**src/rtl/prewish_input_scanner.sv**
```systemverilog
// Syncs/debounces button + active-low DIPs; a press captures the DIP mask with a one-cycle o_load.
// Status fetch: STB_I accepted in IDLE, STB_O/DAT_O two edges later; requests while busy are dropped.
module prewish_input_scanner #(
  parameter int DEB_CYCLES = 16,
  parameter int ALIVE_BITS = 22
) (
  input  logic       CLK_I,
  input  logic       RST_I,
  input  logic       STB_I,
  input  logic [7:0] DAT_I,
  output logic       STB_O,
  output logic [7:0] DAT_O,
  input  logic       i_button,
  input  logic [7:0] i_dip_n,
  output logic [7:0] o_mask,
  output logic       o_load,
  output logic       o_alive
);

  localparam int              CW       = $clog2(DEB_CYCLES + 1);
  localparam logic [CW-1:0]   CNT_LAST = CW'(DEB_CYCLES - 1);
  localparam logic [8:0]      IN_RST   = 9'h1FE;

  localparam logic [1:0] ST_IDLE   = 2'd0;
  localparam logic [1:0] ST_SAMPLE = 2'd1;
  localparam logic [1:0] ST_ACK    = 2'd2;

  // Bit 0 is the button, bits 8:1 the active-low DIPs.
  logic [8:0]          r_sync1;
  logic [8:0]          r_sync2;
  logic [8:0]          r_db;
  logic [CW-1:0]       r_cnt [9];
  logic                r_btn_prev;
  logic [7:0]          r_mask;
  logic                r_load;
  logic [1:0]          r_state;
  logic [7:0]          r_req_mask;
  logic [7:0]          r_dat_o;
  logic                r_stb_o;
  logic [ALIVE_BITS-1:0] r_alive_cnt;

  logic       w_btn_db;
  logic [7:0] w_dip_db;
  logic       w_press;

  assign w_btn_db = r_db[0];
  assign w_dip_db = ~r_db[8:1];
  assign w_press  = w_btn_db & ~r_btn_prev;

  always_ff @(posedge CLK_I or posedge RST_I) begin
    if (RST_I) begin
      r_sync1 <= IN_RST;
      r_sync2 <= IN_RST;
    end else begin
      r_sync1 <= {i_dip_n, i_button};
      r_sync2 <= r_sync1;
    end
  end

  // The flip fires on the DEB_CYCLES-th consecutive differing cycle.
  always_ff @(posedge CLK_I or posedge RST_I) begin
    if (RST_I) begin
      r_db <= IN_RST;
      for (int i = 0; i < 9; i++) r_cnt[i] <= '0;
    end else begin
      for (int i = 0; i < 9; i++) begin
        if (r_sync2[i] == r_db[i]) begin
          r_cnt[i] <= '0;
        end else if (r_cnt[i] == CNT_LAST) begin
          r_db[i]  <= r_sync2[i];
          r_cnt[i] <= '0;
        end else begin
          r_cnt[i] <= r_cnt[i] + CW'(1);
        end
      end
    end
  end

  always_ff @(posedge CLK_I or posedge RST_I) begin
    if (RST_I) begin
      r_btn_prev <= 1'b0;
      r_mask     <= 8'h00;
      r_load     <= 1'b0;
    end else begin
      r_btn_prev <= w_btn_db;
      r_load     <= w_press;
      if (w_press) r_mask <= w_dip_db;
    end
  end

  always_ff @(posedge CLK_I or posedge RST_I) begin
    if (RST_I) begin
      r_state    <= ST_IDLE;
      r_req_mask <= 8'h00;
      r_dat_o    <= 8'h00;
      r_stb_o    <= 1'b0;
    end else begin
      r_stb_o <= 1'b0;
      case (r_state)
        ST_IDLE: begin
          if (STB_I) begin
            r_req_mask <= DAT_I;
            r_state    <= ST_SAMPLE;
          end
        end
        ST_SAMPLE: begin
          r_dat_o <= {w_dip_db[6:0], w_btn_db} & r_req_mask;
          r_stb_o <= 1'b1;
          r_state <= ST_ACK;
        end
        ST_ACK:  r_state <= ST_IDLE;
        default: r_state <= ST_IDLE;
      endcase
    end
  end

  always_ff @(posedge CLK_I or posedge RST_I) begin
    if (RST_I) r_alive_cnt <= '0;
    else       r_alive_cnt <= r_alive_cnt + 1'b1;
  end

  assign STB_O   = r_stb_o;
  assign DAT_O   = r_dat_o;
  assign o_mask  = r_mask;
  assign o_load  = r_load;
  assign o_alive = r_alive_cnt[ALIVE_BITS-1];

endmodule

```
**config.mk**
```make
export PLATFORM = ihp-sg13g2
export DESIGN_NAME = prewish_input_scanner
export DESIGN_NICKNAME = d
export VERILOG_FILES = /design/src/rtl/prewish_input_scanner.sv
export SDC_FILE = /design/constraint.sdc
export NUM_CORES = 1
export LEC_CHECK = 0
export BUFFER_PORTS_ARGS = -buffer_cell sg13g2_buf_2
export CAP_MARGIN = 20
export CORE_MARGIN = 18
export CORE_UTILIZATION = 45
export CTS_CLUSTER_DIAMETER = 100
export DETAILED_ROUTE_END_ITERATION = 8
export PLACE_DENSITY = 0.71
export SETUP_SLACK_MARGIN = 0.5
export SLEW_MARGIN = 20
export SYNTH_ARGS = -nofsm -noshare
export SYNTH_HDL_FRONTEND = slang
export SYNTH_SLANG_ARGS = --single-unit
```
**constraint.sdc**
```tcl
create_clock -name CLK_I -period 6.74 [get_ports CLK_I]
set_clock_uncertainty 0.2 [all_clocks]
set_input_delay 0.674 -clock CLK_I [delete_from_list [all_inputs] [get_ports CLK_I]]
set_output_delay 0.674 -clock CLK_I [all_outputs]
set_load 0.02 [all_outputs]
```
==> results of run 1 <==
## power groups by stage
| stage | Combinational (mW) | Sequential, mW | Clock, mW |
|---|---|---|---|
| after CTS | 0.0460 | 1.03 | 0.570 |
| after detailed placement | 0.0445 | 1.04 | 0 |
| after global routing | 0.0509 | 1.04 | 0.609 |
| after floorplan | 0.0308 | 1.04 | 0 |
| after global placement | 0.0432 | 1.04 | 0 |
| final | 0.0453 | 1.03 | 0.561 |
## area by class of cell
class | instances | area [µm²] | share of cell area (%)
clock inverter | 5 | 27.22 | 0.2695
clock buffer | 49 | 856.4 | 8.482
inverter | 22 | 119.8 | 1.186
sequential | 123 | 6026 | 59.68
multi-input combinational | 221 | 2508 | 24.83
timing repair buffer | 64 | 560.7 | 5.553
## flip-flops by register name (all words and copies together), names as in the netlist
signal	flops
r_state	2
r_btn_prev	1
r_req_mask	8
r_sync2	9
o_mask	8
r_cnt	45
r_sync1	9
r_alive_cnt	22
r_db	9
o_load	1
DAT_O	8
STB_O	1
## worst register-to-register path, stage by stage (launching register included)
cell and delay (ps):
dfrbpq_1 230, nand4_1 300, nor4_2 420, nand4_1 200
xnor2_1 120
## worst max-delay path by stage
stage	slack, ps	startpoint	endpoint	cells past startpoint
finish	5120	o_mask[3]$_DFFE_PP0P_	o_mask[3]	1
global route	4990	r_alive_cnt[0]$_DFF_PP0_	r_alive_cnt[14]$_DFF_PP0_	4
CTS	5100	o_mask[3]$_DFFE_PP0P_	o_mask[3]	1
detailed placement	4780	RST_I	DAT_O[3]$_DFFE_PP0P_	5
global placement	4810	RST_I	r_cnt[7]$_DFF_PP0_	5
floorplan	3550	RST_I	DAT_O[0]$_DFFE_PP0P_	1
## cells in the mapped netlist
cell type and count:
buf_1 4, dfrbpq_1 123, and3_1 2, xor2_1 21, nand4_1 17, nand3_1 25, o21ai_1 8, nor4_2 2
nand2b_1 1, xnor2_1 36, mux2_1 25, nand2_1 14, nor3_1 1, nor2_1 46, and2_1 10, and4_1 2
inv_1 22, nor2b_1 11
## layer usage
layer	up-vias	track usage (%)
Metal3	10	8.928
Metal1	1555	-
Metal4	0	0
Metal2	1236	13.58
Metal5	-	0
## through the flow
step	power, mW	worst slack (ps)
after detailed placement	1.088	4779
after CTS	1.650	5098
final	1.640	5120
after global routing	1.696	4986
after floorplan	1.076	3553
after global placement	1.086	4805
## logic make-up (layout without fill, tap and decap cells)
kind of cell	Yosys count	after routing	share of synthesized area, %
compound gates	8	8	0.8359
xor+xnor	57	57	9.530
buf+inv	26	140	1.714
flops	123	123	69.40
mux	25	25	5.225
simple gates	131	131	13.29
==> results.json, run 1 <==
{
  "port_buffers": 38,
  "violations": "negative hold slack, max-fanout violations",
  "syn_nets": 390,
  "vias": 2801,
  "p_int_mw": 1.395,
  "ios": 39,
  "drc": 0,
  "die_y_um": 174.9,
  "tns_ps": 0,
  "drive_above_1_share_pct": 18.39,
  "switching_share_pct": 14.90,
  "status": "finished with violations",
  "clkSinkCount": 123,
  "combPwrFrac_pct": 2.8,
  "wl_metal4_um": 39,
  "layout.nets": 501,
  "tightest_slew_ps": 468.6,
  "antenna_found_initial": 0,
  "r2r_cells": 4,
  "track_usage_pct": 5.492,
  "start_util_pct": 46.15,
  "hold_slack_ps": -2.923,
  "synth_top_cell_by_area": "dfrbpq_1",
  "wire_per_inst_um": 23.67,
  "ant_nets": 0,
  "slew_violations": 0,
  "clock_path_buffers": 3,
  "clock-root-buffer": "buf_4",
  "synth_top_area_share_pct": 69.40,
  "clk_latency_ps": 420,
  "setup_violations": 0,
  "crit_arrival_ps": 750,
  "reg2reg_to": "r_alive_cnt[14]$_DFF_PP0_",
  "critical_path_class": "reg -> out",
  "utilization_pct": 53.67,
  "die_w_um": 174.9,
  "hold_depth": 0,
  "layout_common_cells": "dfrbpq_1, nor2_1, buf_2",
  "startpoint_type": "register",
  "layout_commonest_cell": "dfrbpq_1",
  "synth_cell_type_count": 18,
  "peakVddDrop_mv": 1.086,
  "r2r_setup_slack_ps": 5150,
  "worst-path-buf-inv": 1,
  "highest_layer": "Metal4",
  "taps": 0,
  "path_clk_slew_ps": 40,
  "finalCriticalPeriod_ps": 1620,
  "drv_cap": 0,
  "critPathCaptureType": "output port",
  "slew_headroom_pct": 81.31,
  "grt_overflow_total": 0,
  "post-route-period-util_pct": 24.03,
  "drv_fanout": 1,
  "p_seq_share_pct": 63.0,
  "rsz0062_at_grt": "no",
  "crit_fanout": 2,
  "synth.avg_cell_area_um2": 23.46,
  "clkPwrFrac_pct": 34.2,
  "rows": 36,
  "h-tree-depth": 5,
  "p_leak_nw": 608.4,
  "grt_pass1_wl_mm": 19.56,
  "p_sw_mw": 0.2443,
  "cpLargestDelayFamily": "flip-flops",
  "synth.ff_latch_count": 123,
  "cts_hold_buf": 3,
  "via_per_inst": 5.787,
  "cts-resized-gates": 0,
  "clock.fmax_mhz": 617.4,
  "power_density_mw_per_mm2": 162.4,
  "numCtsBuffers": 49,
  "cts_tree": "done",
  "die_area_mm2": 0.03059,
  "drt_iter0_markers": 141,
  "nFillCells": 973,
  "hold_viol_final": 2,
  "post_dp_cell_area_mm2": 0.009165,
  "synthTopCellsByArea": "dfrbpq_1, xnor2_1, mux2_1",
  "hold-path-endpoint": "r_sync2[3]$_DFF_PP1_",
  "path_cells": "buf_2",
  "syn_inst": 370,
  "slowest_stage": "dfrbpq_1",
  "metal2Wirelength_mm": 6.137,
  "antennaDiodeCount": 0,
  "final_cell_area_mm2": 0.01010,
  "required_ps": 5870,
  "drt_first_pass_iters": 4,
  "core-area_mm2": 0.01881,
  "grt_max_degree": 17,
  "yosysWarnings": 1,
  "hp-class": "reg -> reg",
  "grt_pass1_vias": 3185,
  "hpwl_mm": 7.948,
  "post-cts-setup-buffer-count": 0,
  "hp-start": "r_sync1[3]$_DFF_PP1_",
  "final_cell_count_no_fill": 484,
  "dpl.cell_count": 427,
  "gp_congestion": 0.4915,
  "area_delta_synth_final_pct": 16.30,
  "syn_area_mm2": 0.008682,
  "drt_wl_total_mm": 11.46,
  "dr_wl_metal3_mm": 5.280,
  "r2r_start": "r_alive_cnt[0]$_DFF_PP0_",
  "ys_seq_area_share_pct": 69.40,
  "critPathMaxStageDelay_ps": 210
}
(Power assumes the default switching activity.)
==> inputs of run 2 (changes only) <==
==> constraint.sdc (replaced) <==
create_clock -name CLK_I -period 1.5 [get_ports CLK_I]
set_clock_uncertainty 0.2 [all_clocks]
set_input_delay 0.15 -clock CLK_I [delete_from_list [all_inputs] [get_ports CLK_I]]
set_output_delay 0.15 -clock CLK_I [all_outputs]
set_load 0.02 [all_outputs]
==> run 2 against run 1 <==
Compared with the run above: the run still ends with negative hold slack, max-fanout violations unresolved; clock-buffer cell count grew 2; setup slack lost 4900 ps; largest power group unchanged; worst hold slack gained 0.51 ps; via count grew 14%; routed wire length grew 22%; critical path depth grew 5; sequential power grew to 4.5 times the previous value; flip-flop and latch count is the same; die area is the same.
==> results.json, run 2 (synthesis results as in run 1) <==
{
  "crit_fanout": 5,
  "hold_slack_ps": -2.415,
  "rows": 36,
  "critPathCaptureType": "register",
  "drc": 0,
  "largest_reg_flops": 45,
  "top_register": "r_cnt",
  "area_delta_synth_final_pct": 33.21,
  "layout_commonest_cell": "dfrbpq_1",
  "reg_top3": "r_cnt: 45 flops, r_alive_cnt: 22 flops",
  "hp-start": "r_sync1[8]$_DFF_PP1_",
  "core-area_mm2": 0.01881,
  "post_dp_cell_area_mm2": 0.009281,
  "die_w_um": 174.9,
  "antenna_found_initial": 0,
  "start_util_pct": 46.15,
  "drt_iter0_markers": 138,
  "hp-class": "reg -> reg",
  "r2r_start": "r_alive_cnt[5]$_DFF_PP0_",
  "final_cell_area_mm2": 0.01157,
  "antennaDiodeCount": 0,
  "clock.fmax_mhz": 793.6,
  "vias": 3192,
  "layout.nets": 591,
  "die_y_um": 174.9,
  "p_leak_nw": 555.9,
  "h-tree-depth": 5,
  "drt_first_pass_iters": 4,
  "numCtsBuffers": 49,
  "drv_fanout": 1,
  "setup_violations": 0,
  "dr_wl_metal3_mm": 5.717,
  "grt_pass1_wl_mm": 21.84,
  "cts_tree": "done",
  "setup_slack_ps": 240.0,
  "tightest_slew_ps": 229.2,
  "wire_per_inst_um": 24.32,
  "post-place-ws_ps": 153.9,
  "hold_depth": 0,
  "ios": 39,
  "required_ps": 1610,
  "violations": "negative hold slack, max-fanout violations",
  "power_density_mw_per_mm2": 650.9,
  "clkSinkCount": 123,
  "slew_headroom_pct": 90.86,
  "post-route-period-util_pct": 84.00,
  "reg2reg_to": "r_alive_cnt[16]$_DFF_PP0_",
  "grt_overflow_total": 0,
  "startpoint_type": "register",
  "metal2Wirelength_mm": 8.139,
  "grt_pass1_vias": 3407,
  "die_area_mm2": 0.03059,
  "tns_ps": 0,
  "layout_common_cells": "dfrbpq_1, buf_1, nor2_1",
  "drt_wl_total_mm": 14.01,
  "peakVddDrop_mv": 6.250,
  "drv_cap": 0,
  "rsz0062_at_grt": "yes",
  "clk_latency_ps": 430,
  "r2r_setup_slack_ps": 240,
  "wl_metal4_um": 151,
  "finalCriticalPeriod_ps": 1260,
  "slew_violations": 0,
  "ant_nets": 0,
  "r2r_cells": 6,
  "taps": 0,
  "gp_congestion": 0.4825,
  "hold_viol_final": 1,
  "grt_max_degree": 17,
  "hold-path-endpoint": "r_sync2[8]$_DFF_PP1_",
  "critPathLaunch": "r_alive_cnt[5]$_DFF_PP0_",
  "status": "finished with violations",
  "track_usage_pct": 6.168,
  "path_clk_slew_ps": 40,
  "crit_arrival_ps": 1370,
  "critical_path_class": "reg -> reg",
  "clock-root-buffer": "buf_4",
  "clock_path_buffers": 3,
  "via_per_inst": 5.542,
  "hpwl_mm": 8.200,
  "port_buffers": 38,
  "drive_above_1_share_pct": 27.08
}
run 2: timing repair:
item	CTS	global route
pin swaps	13	16
hold buffers	34	9
setup buffers	25	15
endpoints found under the setup margin	52	141
endpoints found under the hold margin	45	23
resized for setup	47	28
run 2: layout make-up:
type	instances	area, µm²
multi-input cells	221	2537
fillers	866	7247
clock buffers	51	870.9
clock inverters	5	27.22
flip-flops and latches	123	6096
inverters	22	132.5
repair buffers	154	1901
run 2: power by group:
group / internal, mW / switching (mW) / total, mW
combinational: 0.180 / 0.129 / 0.309
sequential: 4.59 / 0.0697 / 4.66
clock: 1.60 / 0.953 / 2.56
run 2: metrics by stage:
stage          power [mW]  utilization, %  hold slack [ps]  cells
2_1_floorplan       4.815               -           -17.77    370
3_3_place_gp        4.894           49.30           -16.03    437
3_5_place_dp        4.908           49.33           -15.78    438
4_1_cts             7.505           59.73            1.041    553
5_1_grt             7.775           61.48            2.458    576
6_report            7.528           61.48           -2.415    576
run 2: how the worst max path moves through the flow:
stage	endpoint	slack, ps	cells past startpoint
2_1_floorplan	r_alive_cnt[13]$_DFF_PP0_	200	4
3_3_place_gp	r_alive_cnt[13]$_DFF_PP0_	220	5
3_5_place_dp	r_alive_cnt[13]$_DFF_PP0_	150	5
4_1_cts	r_alive_cnt[21]$_DFF_PP0_	270	6
5_1_grt	r_alive_cnt[17]$_DFF_PP0_	160	6
6_report	r_alive_cnt[16]$_DFF_PP0_	240	6
run 2: worst max-delay path: stages (launching register included):
cell      delay, ps
dfrbpq_1        230
nand4_1         150
nor4_2          170
buf_2           130
buf_1           110
nand2_2          60
xnor2_1          90
run 2: layer usage:
layer   up-vias  GRT usage [%]  share of wire (%)
Metal5        -              0                  0
Metal4        0              0                1.1
Metal3       29          9.199                 41
Metal2     1431          16.34                 58
Metal1     1732              -                  -
==> inputs of run 3 (changes only) <==
--- a/config.mk
+++ b/config.mk
@@ -5,6 +5,7 @@
 export SDC_FILE = /design/constraint.sdc
 export NUM_CORES = 1
 export LEC_CHECK = 0
+export ABC_AREA = 1
 export BUFFER_PORTS_ARGS = -buffer_cell sg13g2_buf_2
 export CAP_MARGIN = 20
 export CORE_MARGIN = 18
==> constraint.sdc (replaced) <==
create_clock -name CLK_I -period 1.3 [get_ports CLK_I]
set_clock_uncertainty 0.2 [all_clocks]
set_input_delay 0.13 -clock CLK_I [delete_from_list [all_inputs] [get_ports CLK_I]]
set_output_delay 0.13 -clock CLK_I [all_outputs]
set_load 0.02 [all_outputs]
==> run 3 against run 2 <==
Compared with the run above: the flow finishes with violations (negative hold slack, max-fanout violations, negative setup slack); sequential share of layout area shrank 2.6 points; die area shrank 1.8%; combinational power grew 38%; first-iteration DRC count grew 14%; critical endpoint is now r_alive_cnt[21]$_DFF_PP0_; largest cell class unchanged; largest power group unchanged; highest routed layer unchanged.
==> results.json, run 3 <==
{
  "ios": 39,
  "syn_nets": 422,
  "synth.avg_cell_area_um2": 21.10,
  "post-route-period-util_pct": 116.2,
  "clkSinkCount": 123,
  "synth_top_area_share_pct": 71.05,
  "tightest_slew_ps": 241.5,
  "clock-root-buffer": "buf_4",
  "critPathMaxStageDelay_ps": 190,
  "setup_slack_ps": -210.3,
  "hp-class": "in -> reg",
  "cts_tree": "done",
  "rows": 36,
  "synth.ff_latch_count": 123,
  "gp_congestion": 0.4876,
  "power_density_mw_per_mm2": 722.6,
  "drv_cap": 0,
  "grt_pass1_wl_mm": 22.99,
  "grt_pass1_vias": 3595,
  "path_cells": "nand3_1 -> nor3_2 -> nand4_1 -> nor3_2 -> nand4_1 -> nor3_2 -> nand3_1 -> nand2_1 -> nand2_1",
  "core-area_mm2": 0.01862,
  "final_cell_count_no_fill": 664,
  "numCtsBuffers": 49,
  "h-tree-depth": 5,
  "area_delta_synth_final_pct": 44.10,
  "syn_area_mm2": 0.008481,
  "drt_wl_total_mm": 15.00,
  "critPathCaptureType": "register",
  "largest_reg_flops": 45,
  "hold_viol_final": 23,
  "setup_violations": 17,
  "drive_above_1_share_pct": 41.57,
  "synth_top_cell_by_area": "dfrbpq_1",
  "via_per_inst": 5.236,
  "clock.fmax_mhz": 662.1,
  "yosysMostFrequentCell": "dfrbpq_1",
  "hold_slack_ps": -199.3,
  "critical_path_class": "reg -> reg",
  "rsz0062_at_grt": "yes",
  "top_register": "r_cnt",
  "slew_headroom_pct": 90.37,
  "crit_fanout": 4,
  "p_total_mw": 8.830,
  "grt_overflow_total": 0,
  "die_area_mm2": 0.03003,
  "startpoint_type": "register",
  "antennaDiodeCount": 0,
  "wire_per_inst_um": 22.59,
  "ys_seq_area_share_pct": 71.05,
  "finalCriticalPeriod_ps": 1510,
  "slowest_stage": "dfrbpq_1",
  "violations": "negative hold slack, max-fanout violations, negative setup slack",
  "vias": 3477,
  "die_y_um": 173.3,
  "synth_common_cells": "dfrbpq_1, inv_1, o21ai_1, nand2_1, nor2_1",
  "start_util_pct": 45.56,
  "hpwl_mm": 8.278,
  "p_leak_nw": 510.5,
  "clock_path_buffers": 3,
  "required_ps": 1400,
  "syn_inst": 402,
  "crit_arrival_ps": 1610,
  "ant_nets": 0,
  "reg_top3": "r_cnt: 45 flops, r_alive_cnt: 22 flops",
  "die_w_um": 173.3,
  "yosysWarnings": 1,
  "port_buffers": 38,
  "synth_ff_type": "dfrbpq_1",
  "slew_violations": 0,
  "grt_max_degree": 17,
  "critical_path.most_common_cell": "nor3_2",
  "drt_first_pass_iters": 4,
  "dpl.cell_count": 486,
  "layout.nets": 675,
  "clk_latency_ps": 420,
  "layout_common_cells": "buf_1, dfrbpq_1, dfrbpq_2",
  "drv_fanout": 1,
  "synth_cell_type_count": 18,
  "taps": 0,
  "antenna_found_initial": 0,
  "layout_commonest_cell": "buf_1",
  "synthTopCellsByArea": "dfrbpq_1, inv_1, o21ai_1",
  "peakVddDrop_mv": 18.56,
  "status": "finished with violations",
  "path_clk_slew_ps": 40,
  "drt_iter0_markers": 158,
  "drc": 0,
  "track_usage_pct": 6.494
}
==> run 3: cell type report <==
| cell class | count | area [µm²] |
|---|---|---|
| Clock inverter | 5 | 27.22 |
| Sequential cell | 123 | 6127 |
| Timing Repair Buffer | 205 | 2319 |
| Clock buffer | 55 | 899.9 |
| Inverter | 63 | 399.2 |
| Fill cell | 834 | 6396 |
| Multi-Input combinational cell | 213 | 2448 |
==> run 3: final timing paths <==
kind	cells past startpoint	from	to	slack [ps]
max in group asynchronous	5	RST_I	r_db[6]$_DFFE_PP1P_	250
min in group asynchronous	3	RST_I	r_alive_cnt[3]$_DFF_PP0_	250
worst min register to register	0	r_sync1[4]$_DFF_PP1_	r_sync2[4]$_DFF_PP1_	-10
worst max register to register	9	r_alive_cnt[2]$_DFF_PP0_	r_alive_cnt[21]$_DFF_PP0_	-210
worst max-delay path	9	r_alive_cnt[2]$_DFF_PP0_	r_alive_cnt[21]$_DFF_PP0_	-210
worst min-delay path	4	STB_I	r_state[0]$_DFFE_PP0P_	-200
==> run 3: per-layer routing <==
layer / global-route usage [%] / vias to the layer above / routed length, µm
Metal5: 0 / - / 0
Metal4: 0 / 0 / 142
Metal3: 9.350 / 45 / 5574
Metal2: 17.65 / 1517 / 9286
Metal1: - / 1915 / -
==> run 3: logic make-up (layout without fill, tap and decap cells) <==
family / count (synthesis) / after routing / share of synthesized area (%)
buffers and inverters: 66 / 328 / 4.300
xor gates and xnor gates: 23 / 23 / 3.937
and+or+nand+nor: 124 / 124 / 12.47
muxes: 11 / 11 / 2.353
DFF: 123 / 123 / 71.05
AOI/OAI and AO/OA: 55 / 55 / 5.884
==> run 3: power breakdown <==
part           switching [mW]  internal (mW)  total, mW
combinational           0.191          0.235      0.426
clock                    1.15           1.89       3.04
sequential             0.0647           5.30       5.37
total                    1.40           7.43       8.83
==> run 3: metrics by stage <==
stage | util, % | setup WS [ps] | setup TNS, ps | instance area, µm² | hold slack, ps
CTS | 63.10 | -225.9 | -1929 | 11750 | -213.8
global route | 65.64 | -392.6 | -4980 | 12220 | -218.3
global placement | 50.77 | -171.0 | -990.6 | 9451 | -15.32
detailed placement | 50.77 | -228.0 | -1645 | 9451 | -15.78
finish | 65.64 | -210.3 | -2645 | 12220 | -199.3
floorplan | - | -437.8 | -2703 | 8789 | -37.77
==> run 3: timing repair <==
item	4_1_cts	5_1_grt
endpoints found under the setup margin	120	238
setup buffers	64	36
resized for setup	109	48
hold buffers	18	1
hold endpoints to repair	52	48
pin swaps	23	32
==> run 3: critical path, delay by kind of cell, from the launching register on <==
family        cells  cell delay (ps)
simple gates      9             1000
flops             1              190
